File: config.mk
export PLATFORM = asap7
export DESIGN_NAME = pipeline_hazard_ctrl_flat
export DESIGN_NICKNAME = d
export VERILOG_FILES = /design/src/rtl/pipeline_hazard_ctrl_if.sv /design/src/rtl/pipeline_hazard_ctrl.sv /design/src/flat_wrapper.sv
export SDC_FILE = /design/constraint.sdc
export NUM_CORES = 1
export LEC_CHECK = 0
export ABC_AREA = 1
export BUFFER_PORTS_ARGS = -buffer_cell BUFx2_ASAP7_75t_R
export CAP_MARGIN = 5
export CORE_MARGIN = 1
export CORE_UTILIZATION = 50
export CORNER = BC
export DETAILED_ROUTE_END_ITERATION = 6
export PLACE_DENSITY = 0.95
export RECOVER_POWER = 100
export SYNTH_ARGS = -nofsm -noshare
export SYNTH_HDL_FRONTEND = slang
export SYNTH_SLANG_ARGS = --single-unit
File: constraint.sdc
# times in ps, capacitances in fF
create_clock -name clk -period 430 [get_ports clk]
set_input_delay 21.5 -clock clk [delete_from_list [all_inputs] [get_ports clk]]
set_output_delay 21.5 -clock clk [all_outputs]
set_load 0.5 [all_outputs]
File: src/rtl/pipeline_hazard_ctrl_if.sv
// Hazard-unit interface: the pipeline-stage fields the hazard controller
// observes, plus the forwarding selects, stall/flush enables and status it
// returns. The pipeline side uses "master"; the controller uses "slave".
interface pipeline_hazard_ctrl_if #(
    parameter int REG_AW = 5,
    parameter int CNT_W  = 32
);
    // Decode / Execute / Memory / Writeback observation
    logic [REG_AW-1:0] rs1_d;
    logic [REG_AW-1:0] rs2_d;
    logic [REG_AW-1:0] rs1_e;
    logic [REG_AW-1:0] rs2_e;
    logic [REG_AW-1:0] rd_e;
    logic              load_e;
    logic              mc_start_e;
    logic              pcsrc_e;
    logic [REG_AW-1:0] rd_m;
    logic              regwrite_m;
    logic [REG_AW-1:0] rd_w;
    logic              regwrite_w;

    // Controls and status back to the pipeline
    logic [1:0]        fwd_a_e;
    logic [1:0]        fwd_b_e;
    logic              stall_f;
    logic              stall_d;
    logic              stall_e;
    logic              flush_d;
    logic              flush_e;
    logic              flush_m;
    logic              mc_busy;
    logic              mc_done;
    logic [CNT_W-1:0]  stall_cnt;
    logic [CNT_W-1:0]  flush_cnt;

    modport master (
        output rs1_d, rs2_d, rs1_e, rs2_e, rd_e, load_e, mc_start_e, pcsrc_e,
               rd_m, regwrite_m, rd_w, regwrite_w,
        input  fwd_a_e, fwd_b_e, stall_f, stall_d, stall_e, flush_d, flush_e,
               flush_m, mc_busy, mc_done, stall_cnt, flush_cnt
    );

    modport slave (
        input  rs1_d, rs2_d, rs1_e, rs2_e, rd_e, load_e, mc_start_e, pcsrc_e,
               rd_m, regwrite_m, rd_w, regwrite_w,
        output fwd_a_e, fwd_b_e, stall_f, stall_d, stall_e, flush_d, flush_e,
               flush_m, mc_busy, mc_done, stall_cnt, flush_cnt
    );
endinterface

File: src/rtl/pipeline_hazard_ctrl.sv
// Hazard controller for the 5-stage RV32I pipeline: operand forwarding,
// load-use stalls, branch flushes, a multi-cycle execute sequencer that holds
// F/D/E for MC_LAT cycles, and saturating stall/flush performance counters.
// Optional feature macro: HAZARD_PERF_CNT_EN (counters built when defined,
// outputs tied to zero otherwise).
module pipeline_hazard_ctrl #(
    parameter int REG_AW = 5,
    parameter int MC_LAT = 8,   // legal 2..255
    parameter int CNT_W  = 32
) (
    input  logic                  clk,
    input  logic                  rst,
    pipeline_hazard_ctrl_if.slave hz
);

    localparam logic [REG_AW-1:0] REG_ZERO = '0;
    // BUSY lasts MC_LAT-1 cycles; the start cycle supplies the remaining stall.
    localparam logic [7:0]        CNT_INIT = 8'(MC_LAT - 2);

    typedef enum logic [1:0] {
        IDLE = 2'd0,
        BUSY = 2'd1,
        DONE = 2'd2
    } mc_state_e;

    mc_state_e  state_q, state_d;
    logic [7:0] cnt_q, cnt_d;
    logic       mc_busy_q, mc_done_q;

    logic       mc_go;
    logic       mc_hold;
    logic       lw_stall;
    logic       lw_stall_eff;
    logic       br_flush;
    logic       stall_fd;

    // Memory-stage result beats Writeback; x0 is never forwarded.
    function automatic logic [1:0] fwd_sel(
        input logic [REG_AW-1:0] rs,
        input logic [REG_AW-1:0] rd_m,
        input logic              we_m,
        input logic [REG_AW-1:0] rd_w,
        input logic              we_w
    );
        if (we_m && (rd_m != REG_ZERO) && (rd_m == rs))
            return 2'b10;
        else if (we_w && (rd_w != REG_ZERO) && (rd_w == rs))
            return 2'b01;
        else
            return 2'b00;
    endfunction

    // Operand forwarding selects for both Execute operands
    always_comb begin
        hz.fwd_a_e = fwd_sel(hz.rs1_e, hz.rd_m, hz.regwrite_m, hz.rd_w, hz.regwrite_w);
        hz.fwd_b_e = fwd_sel(hz.rs2_e, hz.rd_m, hz.regwrite_m, hz.rd_w, hz.regwrite_w);
    end

    // Stall/flush arbitration: a multi-cycle op in its start or BUSY cycles
    // owns the pipeline and masks load-use and branch requests. Start is
    // gated by rst so an in-flight reset releases every stall at once.
    always_comb begin
        mc_go        = (state_q == IDLE) && hz.mc_start_e && !rst;
        mc_hold      = mc_go || (state_q == BUSY);
        lw_stall     = hz.load_e && (hz.rd_e != REG_ZERO) &&
                       ((hz.rd_e == hz.rs1_d) || (hz.rd_e == hz.rs2_d));
        lw_stall_eff = lw_stall && !mc_hold;
        br_flush     = hz.pcsrc_e && !mc_hold;
        stall_fd     = lw_stall_eff || mc_hold;

        hz.stall_f   = stall_fd;
        hz.stall_d   = stall_fd;
        hz.stall_e   = mc_hold;
        hz.flush_d   = br_flush;
        hz.flush_e   = lw_stall_eff || br_flush;
        hz.flush_m   = mc_hold;
        hz.mc_busy   = mc_busy_q;
        hz.mc_done   = mc_done_q;
    end

    // Multi-cycle sequencer next state: IDLE -> BUSY (count down) -> DONE -> IDLE
    always_comb begin
        state_d = state_q;
        cnt_d   = cnt_q;
        case (state_q)
            IDLE: begin
                if (mc_go) begin
                    cnt_d   = CNT_INIT;
                    state_d = BUSY;
                end
            end
            BUSY: begin
                if (cnt_q == 8'd0)
                    state_d = DONE;
                else
                    cnt_d = cnt_q - 8'd1;
            end
            DONE:    state_d = IDLE;   // start requests are ignored here
            default: state_d = IDLE;
        endcase
    end

    // Sequencer state with registered busy/done status
    always_ff @(posedge clk or posedge rst) begin
        if (rst) begin
            state_q   <= IDLE;
            cnt_q     <= 8'd0;
            mc_busy_q <= 1'b0;
            mc_done_q <= 1'b0;
        end else begin
            state_q   <= state_d;
            cnt_q     <= cnt_d;
            mc_busy_q <= (state_d != IDLE);
            mc_done_q <= (state_d == DONE);
        end
    end

`ifdef HAZARD_PERF_CNT_EN
    logic [CNT_W-1:0] stall_cnt_q, stall_cnt_d;
    logic [CNT_W-1:0] flush_cnt_q, flush_cnt_d;

    // Saturating counters: stop at all-ones rather than wrap
    always_comb begin
        stall_cnt_d = stall_cnt_q;
        flush_cnt_d = flush_cnt_q;
        if (stall_fd && !(&stall_cnt_q))
            stall_cnt_d = stall_cnt_q + CNT_W'(1);
        if (hz.pcsrc_e && !(&flush_cnt_q))
            flush_cnt_d = flush_cnt_q + CNT_W'(1);
    end

    // Counter registers
    always_ff @(posedge clk or posedge rst) begin
        if (rst) begin
            stall_cnt_q <= '0;
            flush_cnt_q <= '0;
        end else begin
            stall_cnt_q <= stall_cnt_d;
            flush_cnt_q <= flush_cnt_d;
        end
    end

    assign hz.stall_cnt = stall_cnt_q;
    assign hz.flush_cnt = flush_cnt_q;
`else
    assign hz.stall_cnt = {CNT_W{1'b0}};
    assign hz.flush_cnt = {CNT_W{1'b0}};
`endif

endmodule

File: src/flat_wrapper.sv
// flat-port wrapper written by rule: the top's interface ports become plain ports
module pipeline_hazard_ctrl_flat 
#(
    parameter int REG_AW = 5,
    parameter int MC_LAT = 8,                  
    parameter int CNT_W  = 32
)
  (clk, rst, hz_rs1_d, hz_rs2_d, hz_rs1_e, hz_rs2_e, hz_rd_e, hz_load_e, hz_mc_start_e, hz_pcsrc_e, hz_rd_m, hz_regwrite_m, hz_rd_w, hz_regwrite_w, hz_fwd_a_e, hz_fwd_b_e, hz_stall_f, hz_stall_d, hz_stall_e, hz_flush_d, hz_flush_e, hz_flush_m, hz_mc_busy, hz_mc_done, hz_stall_cnt, hz_flush_cnt);
  pipeline_hazard_ctrl_if #(.REG_AW(REG_AW), .CNT_W(CNT_W)) hz_i ();
  input  logic clk;
  input  logic rst;
  input wire logic [$bits(hz_i.rs1_d)-1:0] hz_rs1_d;
  input wire logic [$bits(hz_i.rs2_d)-1:0] hz_rs2_d;
  input wire logic [$bits(hz_i.rs1_e)-1:0] hz_rs1_e;
  input wire logic [$bits(hz_i.rs2_e)-1:0] hz_rs2_e;
  input wire logic [$bits(hz_i.rd_e)-1:0] hz_rd_e;
  input wire logic [$bits(hz_i.load_e)-1:0] hz_load_e;
  input wire logic [$bits(hz_i.mc_start_e)-1:0] hz_mc_start_e;
  input wire logic [$bits(hz_i.pcsrc_e)-1:0] hz_pcsrc_e;
  input wire logic [$bits(hz_i.rd_m)-1:0] hz_rd_m;
  input wire logic [$bits(hz_i.regwrite_m)-1:0] hz_regwrite_m;
  input wire logic [$bits(hz_i.rd_w)-1:0] hz_rd_w;
  input wire logic [$bits(hz_i.regwrite_w)-1:0] hz_regwrite_w;
  output wire logic [$bits(hz_i.fwd_a_e)-1:0] hz_fwd_a_e;
  output wire logic [$bits(hz_i.fwd_b_e)-1:0] hz_fwd_b_e;
  output wire logic [$bits(hz_i.stall_f)-1:0] hz_stall_f;
  output wire logic [$bits(hz_i.stall_d)-1:0] hz_stall_d;
  output wire logic [$bits(hz_i.stall_e)-1:0] hz_stall_e;
  output wire logic [$bits(hz_i.flush_d)-1:0] hz_flush_d;
  output wire logic [$bits(hz_i.flush_e)-1:0] hz_flush_e;
  output wire logic [$bits(hz_i.flush_m)-1:0] hz_flush_m;
  output wire logic [$bits(hz_i.mc_busy)-1:0] hz_mc_busy;
  output wire logic [$bits(hz_i.mc_done)-1:0] hz_mc_done;
  output wire logic [$bits(hz_i.stall_cnt)-1:0] hz_stall_cnt;
  output wire logic [$bits(hz_i.flush_cnt)-1:0] hz_flush_cnt;
  assign hz_i.rs1_d = hz_rs1_d;
  assign hz_i.rs2_d = hz_rs2_d;
  assign hz_i.rs1_e = hz_rs1_e;
  assign hz_i.rs2_e = hz_rs2_e;
  assign hz_i.rd_e = hz_rd_e;
  assign hz_i.load_e = hz_load_e;
  assign hz_i.mc_start_e = hz_mc_start_e;
  assign hz_i.pcsrc_e = hz_pcsrc_e;
  assign hz_i.rd_m = hz_rd_m;
  assign hz_i.regwrite_m = hz_regwrite_m;
  assign hz_i.rd_w = hz_rd_w;
  assign hz_i.regwrite_w = hz_regwrite_w;
  assign hz_fwd_a_e = hz_i.fwd_a_e;
  assign hz_fwd_b_e = hz_i.fwd_b_e;
  assign hz_stall_f = hz_i.stall_f;
  assign hz_stall_d = hz_i.stall_d;
  assign hz_stall_e = hz_i.stall_e;
  assign hz_flush_d = hz_i.flush_d;
  assign hz_flush_e = hz_i.flush_e;
  assign hz_flush_m = hz_i.flush_m;
  assign hz_mc_busy = hz_i.mc_busy;
  assign hz_mc_done = hz_i.mc_done;
  assign hz_stall_cnt = hz_i.stall_cnt;
  assign hz_flush_cnt = hz_i.flush_cnt;
  pipeline_hazard_ctrl #(.REG_AW(REG_AW), .MC_LAT(MC_LAT), .CNT_W(CNT_W)) u_core (.clk(clk), .rst(rst), .hz(hz_i));
endmodule
==> results.md, run 1 <==
* Die width at 9.09 um
* RSZ-0062 raised after global routing: no
* DP HPWL at 464 um
* Clock transition at path regs at 14 ps
* Syn-to-layout area delta at 14.7%
* Slew headroom at 79.0%
* Startpoint Class: flip-flop
* Clock buffer count from CTS at 3
* Ys Warns at 1
* Ys async rst share at 100%
* #FFs+latches synth at 11
* I/O Pins at 118
* Share of post-route cells with drive strength above 1 at 36.3%
* Post-route ant nets at 0
* CTS root buf: BUFx2
* Final min period at 197 ps
* Full die area at 82.6 um^2
* Smallest hold slack at 6.99 ps
* Fin crit share at 45.8%
* Most frequent cells in the layout: TIELOx1, BUFx2, XNOR2x2, NAND2x1
* Routed len/inst at 1.44 um
* Setup TNS at 0 ps
* Routed Wire Length at 478 um
* Final hold viol count at 0
* Max cap viols at 0
* Final Max Tran Viols at 0
* Max Fclk at 5080 MHz
* Via/cell ratio at 5.11
* DP Area at 28.6 um^2
* WP data required at 409 ps
* Site Rows at 25
* RR Startpoint: u_core.cnt_q[0]
* Die height at 9.09 um
* Reg2Reg Capture Point: u_core.cnt_q[6]
* Post-synthesis sequential area ratio at 16.6%
* RePlAce Congestion at 0.549
* Slew of the pin with the lowest slew margin at 67.2 ps
* First-pass GRT wire length at 741 um
* Static leakage at 15.3 nW
* Initial Util at 53.0%
* Clk sinks at 11
* Post-CTS setup buffer count at 0
* Setup crit end kind: output pin
* GRT Total Usage at 7.18%
* Final Instance Area at 28.8 um^2
* CTS tree: done
* Status: complete, no violations
* Critical Path AT at 176 ps
* Clock Path Buffers at 2
* H-tree depth at 1
* Hold_buf cts at 0
* Commonest non-fill, non-tap cell in the layout: TIELOx1
* Distinct cells, synth at 28
* VDD IR max at 2.40 mV
* Flop2flop setup slack at 236 ps
* Synth Cell Area at 25.1 um^2
* Clock skew at 1.87 ps
* Largest net degree at the start of global routing at 12
* Core Region at 47.4 um^2
* Nets at 324
* Post-CTS Resized at 0
* Power Density at 10,500 mW/mm^2
* DRT iter0 DRCs at 17
* Vias at 1,693
* Top_reg_cell synth: DFFASRHQNx1
* DRC errors left at 0
* Worst Path Class, Setup: reg2out
* CP max FO at 7
* Pre-antenna DRT Iters at 3
* Clk Latency, worst-skew pair at 29 ps
* Grt ovf at 0
* Post-Synthesis Cells at 219
* Diodes inserted at 0
* Setup violations, final at 0
* Hold WC Path Type: in2async
* Synthesized area per cell at 0.115 um^2
* Worst r2r path cells at 7
* Port buffer count at 53
* Vias in the first global route at 1,828
## area by class of cell
cell class                 count  area (um^2)
clock buffer                   4        0.292
fill                         264         18.6
tap                           50         1.46
tie                           75         3.28
multi-input combinational    117         14.7
sequential                    11         4.17
timing repair buffer          53         3.86
inverter                      21         1.05
## power by group
| part | internal [mW] | switching [mW] | total [mW] |
|---|---|---|---|
| registers | 0.0531 | 0.0229 | 0.0761 |
| logic | 0.0819 | 0.121 | 0.203 |
| clock network | 0.0123 | 0.0123 | 0.0247 |
| total | 0.147 | 0.156 | 0.303 |
## critical path, cell delays in order, from the launching register on
cell	delay, ps
DFFASRHQNx1	52
INVx1	12
OA21x2	27
NOR3x1	13
OAI21x1	14
NAND2x1	12
BUFx2	15
## through the flow
| step | util (%) | power, mW | std cells | setup slack (ps) |
|---|---|---|---|---|
| 2_1_floorplan | - | 0.263 | 292 | 256 |
| 3_3_place_gp | 60.4 | 0.281 | 327 | 250 |
| 3_5_place_dp | 60.4 | 0.284 | 327 | 247 |
| 4_1_cts | 61.0 | 0.308 | 331 | 234 |
| 5_1_grt | 60.8 | 0.317 | 331 | 228 |
| 6_report | 60.8 | 0.303 | 331 | 233 |
## state kept, by name (all words and copies together), names as in the netlist
signal	count
u_core.cnt_q	8
u_core.state_q	1
u_core.hz.mc_busy	1
u_core.hz.mc_done	1
## how the worst max path moves through the flow
stage | slack, ps | startpoint | end
after global routing | 228 | u_core.state_q[0] | hz_stall_f
after detailed placement | 247 | u_core.cnt_q[1] | u_core.cnt_q[7]
final | 233 | u_core.state_q[0] | hz_stall_f
after CTS | 234 | u_core.state_q[0] | hz_stall_d
after global placement | 250 | u_core.cnt_q[1] | u_core.cnt_q[7]
after floorplan | 256 | u_core.cnt_q[1] | u_core.cnt_q[7]
## cell usage after synthesis, types with 3 or more instances
cell type	n	share of area [%]
AND3x1	5	1.7
AOI21x1	8	3.7
BUFx2	67	19
DFFASRHQNx1	11	17
INVx1	16	2.8
INVx2	3	0.70
NAND2x1	19	6.6
NAND3x1	8	5.1
NOR2x1	14	4.9
NOR2x2	3	1.7
NOR3x1	5	3.2
OA21x2	3	1.2
OAI21x1	11	5.1
XNOR2x2	22	14
XOR2x2	7	4.5
## cell families after synthesis
group | count (synthesis) | synth area share (%)
AO/OA/AOI/OAI | 24 | 10.9
XOR/XNOR | 29 | 18.5
buffers and inverters | 89 | 24.1
flip-flops | 11 | 16.6
other | 2 | 0.348
AND/OR/NAND/NOR | 64 | 29.6
## metal layers
metal  up-vias  track usage, %  wire length (um)
M1         663               -                 -
M2         806            10.7               117
M3         144            15.0               231
M4          80            4.81                63
M5           0            4.76                66
M6           0               0                 0
M7           -               0                 0
Power figures use the tool's default switching activity.
==> run 2: changes to the inputs <==
Settings changed: ABC_AREA 1 to 0, CORE_UTILIZATION 50 to 39, PLACE_DENSITY 0.95 to 0.89.
Clock period 430 ps to 180 ps, I/O delays scaled along.
==> run 2 against run 1 <==
  * Hold slack better by 2.3 ps
  * Global-route usage decreased by 0.60 points
  * Flip-flop and latch count unchanged
  * Area after synthesis is 20% lower
  * Clock skew hardly changed
  * Die area rose by 2.0%
  * Largest cell class unchanged
==> results.md, run 2 <==
* Status: complete, no violations
* First-pass GRT wire length at 707 um
* Commonest non-fill, non-tap cell in the layout: TIELOx1
* CP max FO at 8
* Synth top area cells: BUFx2, XNOR2x2, DFFASRHQNx1
* Biggest register: u_core.cnt_q
* Smallest hold slack at 9.34 ps
* DP Area at 24.3 um^2
* H-tree depth at 1
* GR Util M2 at 9.75%
* Reg2Reg Capture Point: u_core.cnt_q[3]
* Leading area contributor after synthesis: BUFx2
* Power Density at 9910 mW/mm^2
* Commonest cells in the netlist: BUFx2, XNOR2x2, INVx1
* Clock transition at path regs at 17 ps
* Synthesized area per cell at 0.114 um^2
* DRC errors left at 0
* Hold WC Path Type: in2async
* Distinct cells, synth at 24
* Diodes inserted at 0
* RR Startpoint: u_core.cnt_q[1]
* Synth Cell Area at 20.1 um^2
* #FFs+latches synth at 11
* Die width at 9.18 um
* Initial Util at 40.2%
* GRT Total Usage at 6.57%
* RePlAce Congestion at 0.564
* CTS root buf: BUFx2
* Final Max Tran Viols at 0
* Ys async rst share at 100%
* Grt ovf at 0
* Post-Synthesis Cells at 176
* Routed len/inst at 1.50 um
* # fillers at 278
* CTS tree: done
* Number of flip-flops under the largest register name at 8
* Static leakage at 15.2 nW
* Routed Wire Length at 451 um
* Clock Path Buffers at 2
* Flop2flop setup slack at 11 ps
* Clk Latency, worst-skew pair at 31 ps
* Startpoint Class: flip-flop
* Slowest cell on crit path: DFFASRHQNx1
* Max stage delay on crit path at 49 ps
* Nets at 291
* Post-route ant nets at 0
* Ys Warns at 1
* Core Region at 50.0 um^2
* Final Instance Area at 25.1 um^2
* Setup crit end kind: output pin
* WP data required at 171 ps
* Setup TNS at 0 ps
* Slew of the pin with the lowest slew margin at 38.0 ps
* Clk sinks at 11
* VDD IR max at 2.40 mV
* Die height at 9.18 um
* Worst Path Class, Setup: reg2out
* Slew headroom at 88.1%
* Fin crit share at 97.8%
* Final Total Pwr at 0.249 mW
* M4 Usage GRT at 3.83%
* Critical Path AT at 167 ps
* DRT iter0 DRCs at 18
* Full die area at 84.2 um^2
* Site Rows at 26
* Vias in the first global route at 1,696
* Largest net degree at the start of global routing at 12
* Most frequent cells in the layout: TIELOx1, BUFx2, XNOR2x2
* M4 routed WL at 61 um
* M3 wire len at 205 um
* Most used routing layer: M3
* Vias at 1,560
* I/O Pins at 118
* Max Fclk at 5680 MHz
* Worst r2r path cells at 4
* Via/cell ratio at 5.20
* Most frequent cell after synthesis: BUFx2
* Setup violations, final at 0
* Final hold viol count at 0
* Clock skew at 1.89 ps
* Final min period at 176 ps
* Share of post-route cells with drive strength above 1 at 45.6%
* Top_reg_cell synth: DFFASRHQNx1
* Critical path endpoint: hz_stall_f
* Max cap viols at 0
* GR Util M3 at 12.9%
* Clock buffer count from CTS at 3
* CP Cell Sequence: BUFx3, AND2x2, OR3x1, BUFx2
* Post-synth top area share at 23.9%
* RSZ-0062 raised after global routing: yes
* Post-synthesis sequential area ratio at 20.8%
* Syn-to-layout area delta at 24.8%
* Pre-antenna DRT Iters at 2
* DP HPWL at 414 um
* Port buffer count at 53
* DRT M2 WL at 121 um
* Crit path from: u_core.hz.mc_done
## run 2: cell count changes after synthesis, sizes merged, moves of 4 or more
cell   previous run  this run
AND5              0         4
INV              21        13
NOR2             17         0
AND4              1         7
NOR3              6         0
XNOR2            22        30
XOR2              7         0
AOI21             8         2
NAND2            20         5
OAI21            11         3
NAND3            10         0
## run 2: final cells by class
cell class	instances	area [um^2]	share of cell area, %
Multi-Input combinational cell	84	10.5	41.9
Timing Repair Buffer	61	4.55	18.1
Sequential cell	11	4.17	16.6
Tie cell	75	3.28	13.1
Tap cell	52	1.52	6.05
Inverter	13	0.598	2.38
Clock buffer	4	0.452	1.80
## run 2: stage by stage
stage / cells / setup slack (ps) / util (%)
2_1_floorplan: 249 / 14.2 / -
3_3_place_gp: 293 / 15.0 / 48.5
3_5_place_dp: 293 / 11.9 / 48.5
4_1_cts: 299 / 1.29 / 49.9
5_1_grt: 300 / -0.850 / 50.1
6_report: 300 / 3.99 / 50.1
## run 2: cell families (layout without fill, tap and decap cells)
family / Yosys count / after routing / share of synthesized area (%)
buffers and inverters: 79 / 78 / 26.8
and+or+nand+nor: 34 / 34 / 16.5
xor gates and xnor gates: 30 / 30 / 23.9
AOI/OAI and AO/OA: 20 / 20 / 11.5
DFF: 11 / 11 / 20.8
other: 2 / 75 / 0.435
## run 2: worst min-delay path by stage
stage,startpoint,endpoint,cells after the start
floorplan,rst,u_core.cnt_q[0],1
global placement,rst,u_core.cnt_q[7],3
detailed placement,rst,u_core.cnt_q[7],3
CTS,rst,u_core.state_q[0],4
global route,rst,u_core.state_q[0],4
finish,rst,u_core.state_q[0],4
## run 2: power breakdown
part	switching (mW)	total, mW	internal [mW]
sequential	0	0.0632	0.0632
clock	0.0354	0.0951	0.0596
combinational	0.0349	0.0902	0.0554
total	0.0703	0.249	0.178
## run 2: critical path, delay by kind of cell (launching register included)
kind / cells / cell delay, ps
DFF: 1 / 49
and+or+nand+nor: 2 / 49
buffers and inverters: 2 / 36
## run 2: what timing repair did
action	4_1_cts	5_1_grt
setup endpoints to repair	3	4
pin swaps	1	2
setup buffers	1	1
hold buffers	1	0
endpoints found under the hold margin	11	0
gates resized for setup	1	3
## run 2: layer usage
metal | vias to the layer above | part of all wire [%]
M1 | 589 | -
M2 | 738 | 27
M3 | 161 | 45
M4 | 72 | 14
M5 | 0 | 14
M6 | 0 | 0
M7 | - | 0
==> run 3: changes to the inputs <==
--- a/config.mk
+++ b/config.mk
@@ -12,4 +12,5 @@
 export CORE_UTILIZATION = 39
 export CORNER = BC
+export CTS_CLUSTER_SIZE = 30
 export DETAILED_ROUTE_END_ITERATION = 6
 export PLACE_DENSITY = 0.89
==> constraint.sdc (replaced) <==
# times in ps, capacitances in fF
create_clock -name clk -period 180 [get_ports clk]
set_input_delay 27 -clock clk [delete_from_list [all_inputs] [get_ports clk]]
set_output_delay 27 -clock clk [all_outputs]
set_load 0.5 [all_outputs]
==> run 3 against run 2 <==
  * The run now ends with setup timing unresolved
  * Power is 14% lower
  * Die area stayed put
  * Register-to-register slack worse by 12 ps
==> results.md, run 3 (synthesis results as in run 2) <==
* Status: finished, violations left
* Failing checks: setup timing
* Core Region at 50.0 um^2
* Clk Latency, worst-skew pair at 30 ps
* VDD IR max at 2.76 mV
* Slew headroom at 88.2%
* Final min period at 188 ps
* I/O Pins at 118
* Max Fclk at 5310 MHz
* Setup violations, final at 7
* Biggest register: u_core.cnt_q
* Hold WC Path Type: in2async
* Share of post-route cells with drive strength above 1 at 49.2%
* Vias in the first global route at 1,734
* Crit path from: u_core.hz.mc_done
* Static leakage at 17.5 nW
* Post-route ant nets at 0
* Die height at 9.18 um
* Port buffer count at 53
* H-tree depth at 1
* M4 routed WL at 69 um
* DP Area at 24.6 um^2
* Clock buffer count from CTS at 3
* Grt ovf at 0
* DRT M2 WL at 131 um
* M3 wire len at 219 um
* Startpoint Class: flip-flop
* CP max FO at 3
* Slew of the pin with the lowest slew margin at 37.9 ps
* Setup crit end kind: output pin
* Setup TNS at -28.6 ps
* CTS root buf: BUFx2
* RePlAce Congestion at 0.556
* Commonest non-fill, non-tap cell in the layout: TIELOx1
* Via/cell ratio at 5.38
* Clock skew at 2.42 ps
* First-pass GRT wire length at 696 um
* DRT iter0 DRCs at 30
* RR Startpoint: u_core.hz.mc_done
* DP HPWL at 405 um
* RSZ-0062 raised after global routing: yes
* Fin crit share at 105%
* Diodes inserted at 0
* Site Rows at 26
* Syn-to-layout area delta at 31.1%
* Die width at 9.18 um
* Critical Path AT at 161 ps
* Power Density at 8120 mW/mm^2
* WP data required at 153 ps
* Clock transition at path regs at 16 ps
* Full die area at 84.2 um^2
* Pre-antenna DRT Iters at 2
* DRC errors left at 0
* Nets at 305
* Clk sinks at 11
* Number of flip-flops under the largest register name at 8
* GRT Total Usage at 6.40%
* Final hold viol count at 0
* Clock Path Buffers at 2
* Routed len/inst at 1.54 um
* Fin util at 52.7%
* Routed Wire Length at 483 um
* Initial Util at 40.2%
* Final Max Tran Viols at 0
* Setup ws final at -8.48 ps
* Final Total Pwr at 0.214 mW
* Max cap viols at 0
* Vias at 1,689
* Worst Path Class, Setup: reg2out
* Most frequent cells in the layout: TIELOx1, BUFx2, XNOR2x2, BUFx3
* Final Instance Area at 26.3 um^2
* CTS tree: done
* Largest net degree at the start of global routing at 12
## run 3: stage by stage
step                hold slack [ps]  setup WS (ps)  cells
finish                         19.1          -8.48    314
CTS                            13.1          -7.01    304
global route                   20.4          -11.4    314
global placement               41.5           9.27    296
detailed placement             41.9           6.88    296
floorplan                      27.6           7.29    249
## run 3: layout make-up
class	instances	area, um^2
tap	52	1.52
tie	75	3.28
sequential	11	4.17
timing repair buffer	75	5.83
fill	273	23.7
inverter	13	0.612
multi-input combinational	84	10.6
clock buffer	4	0.292
## run 3: layer usage
metal | vias up | global-route usage (%) | part of all wire [%]
M2 | 827 | 9.88 | 27
M7 | - | 0 | 0
M6 | 0 | 0 | 0
M3 | 171 | 12.4 | 45
M1 | 617 | - | -
M4 | 74 | 3.74 | 14
M5 | 0 | 5.76 | 13
## run 3: timing repair
action | in CTS | in global routing
hold buffers | 0 | 0
pin swaps | 3 | 6
setup buffers | 4 | 10
gates resized for setup | 6 | 5
setup endpoints to repair | 6 | 7
## run 3: final timing paths
| kind | end | slack [ps] | depth (start not counted) |
|---|---|---|---|
| setup reg to reg | u_core.cnt_q[1] | -0.6 | 7 |
| hold reg to reg | u_core.cnt_q[4] | 42 | 1 |
| hold / removal | u_core.state_q[0] | 19 | 3 |
| min in group clk | u_core.cnt_q[7] | 32 | 3 |
| setup / recovery | hz_flush_e | -8 | 5 |
| max in group asynchronous | u_core.cnt_q[1] | 147 | 3 |
## run 3: report_power, final
part	internal, mW	switching (mW)	leakage (nW)
Clock	0.0295	0.0313	0.174
Combinational	0.0550	0.0349	16.1
Sequential	0.0633	0	1.24
## run 3: worst max-delay path, stage by stage, from the launching register on
cell and delay, ps:
DFFASRHQNx1 47, INVx2 8, OR4x1 32, AND2x4 19, OA21x2 13, BUFx3 12
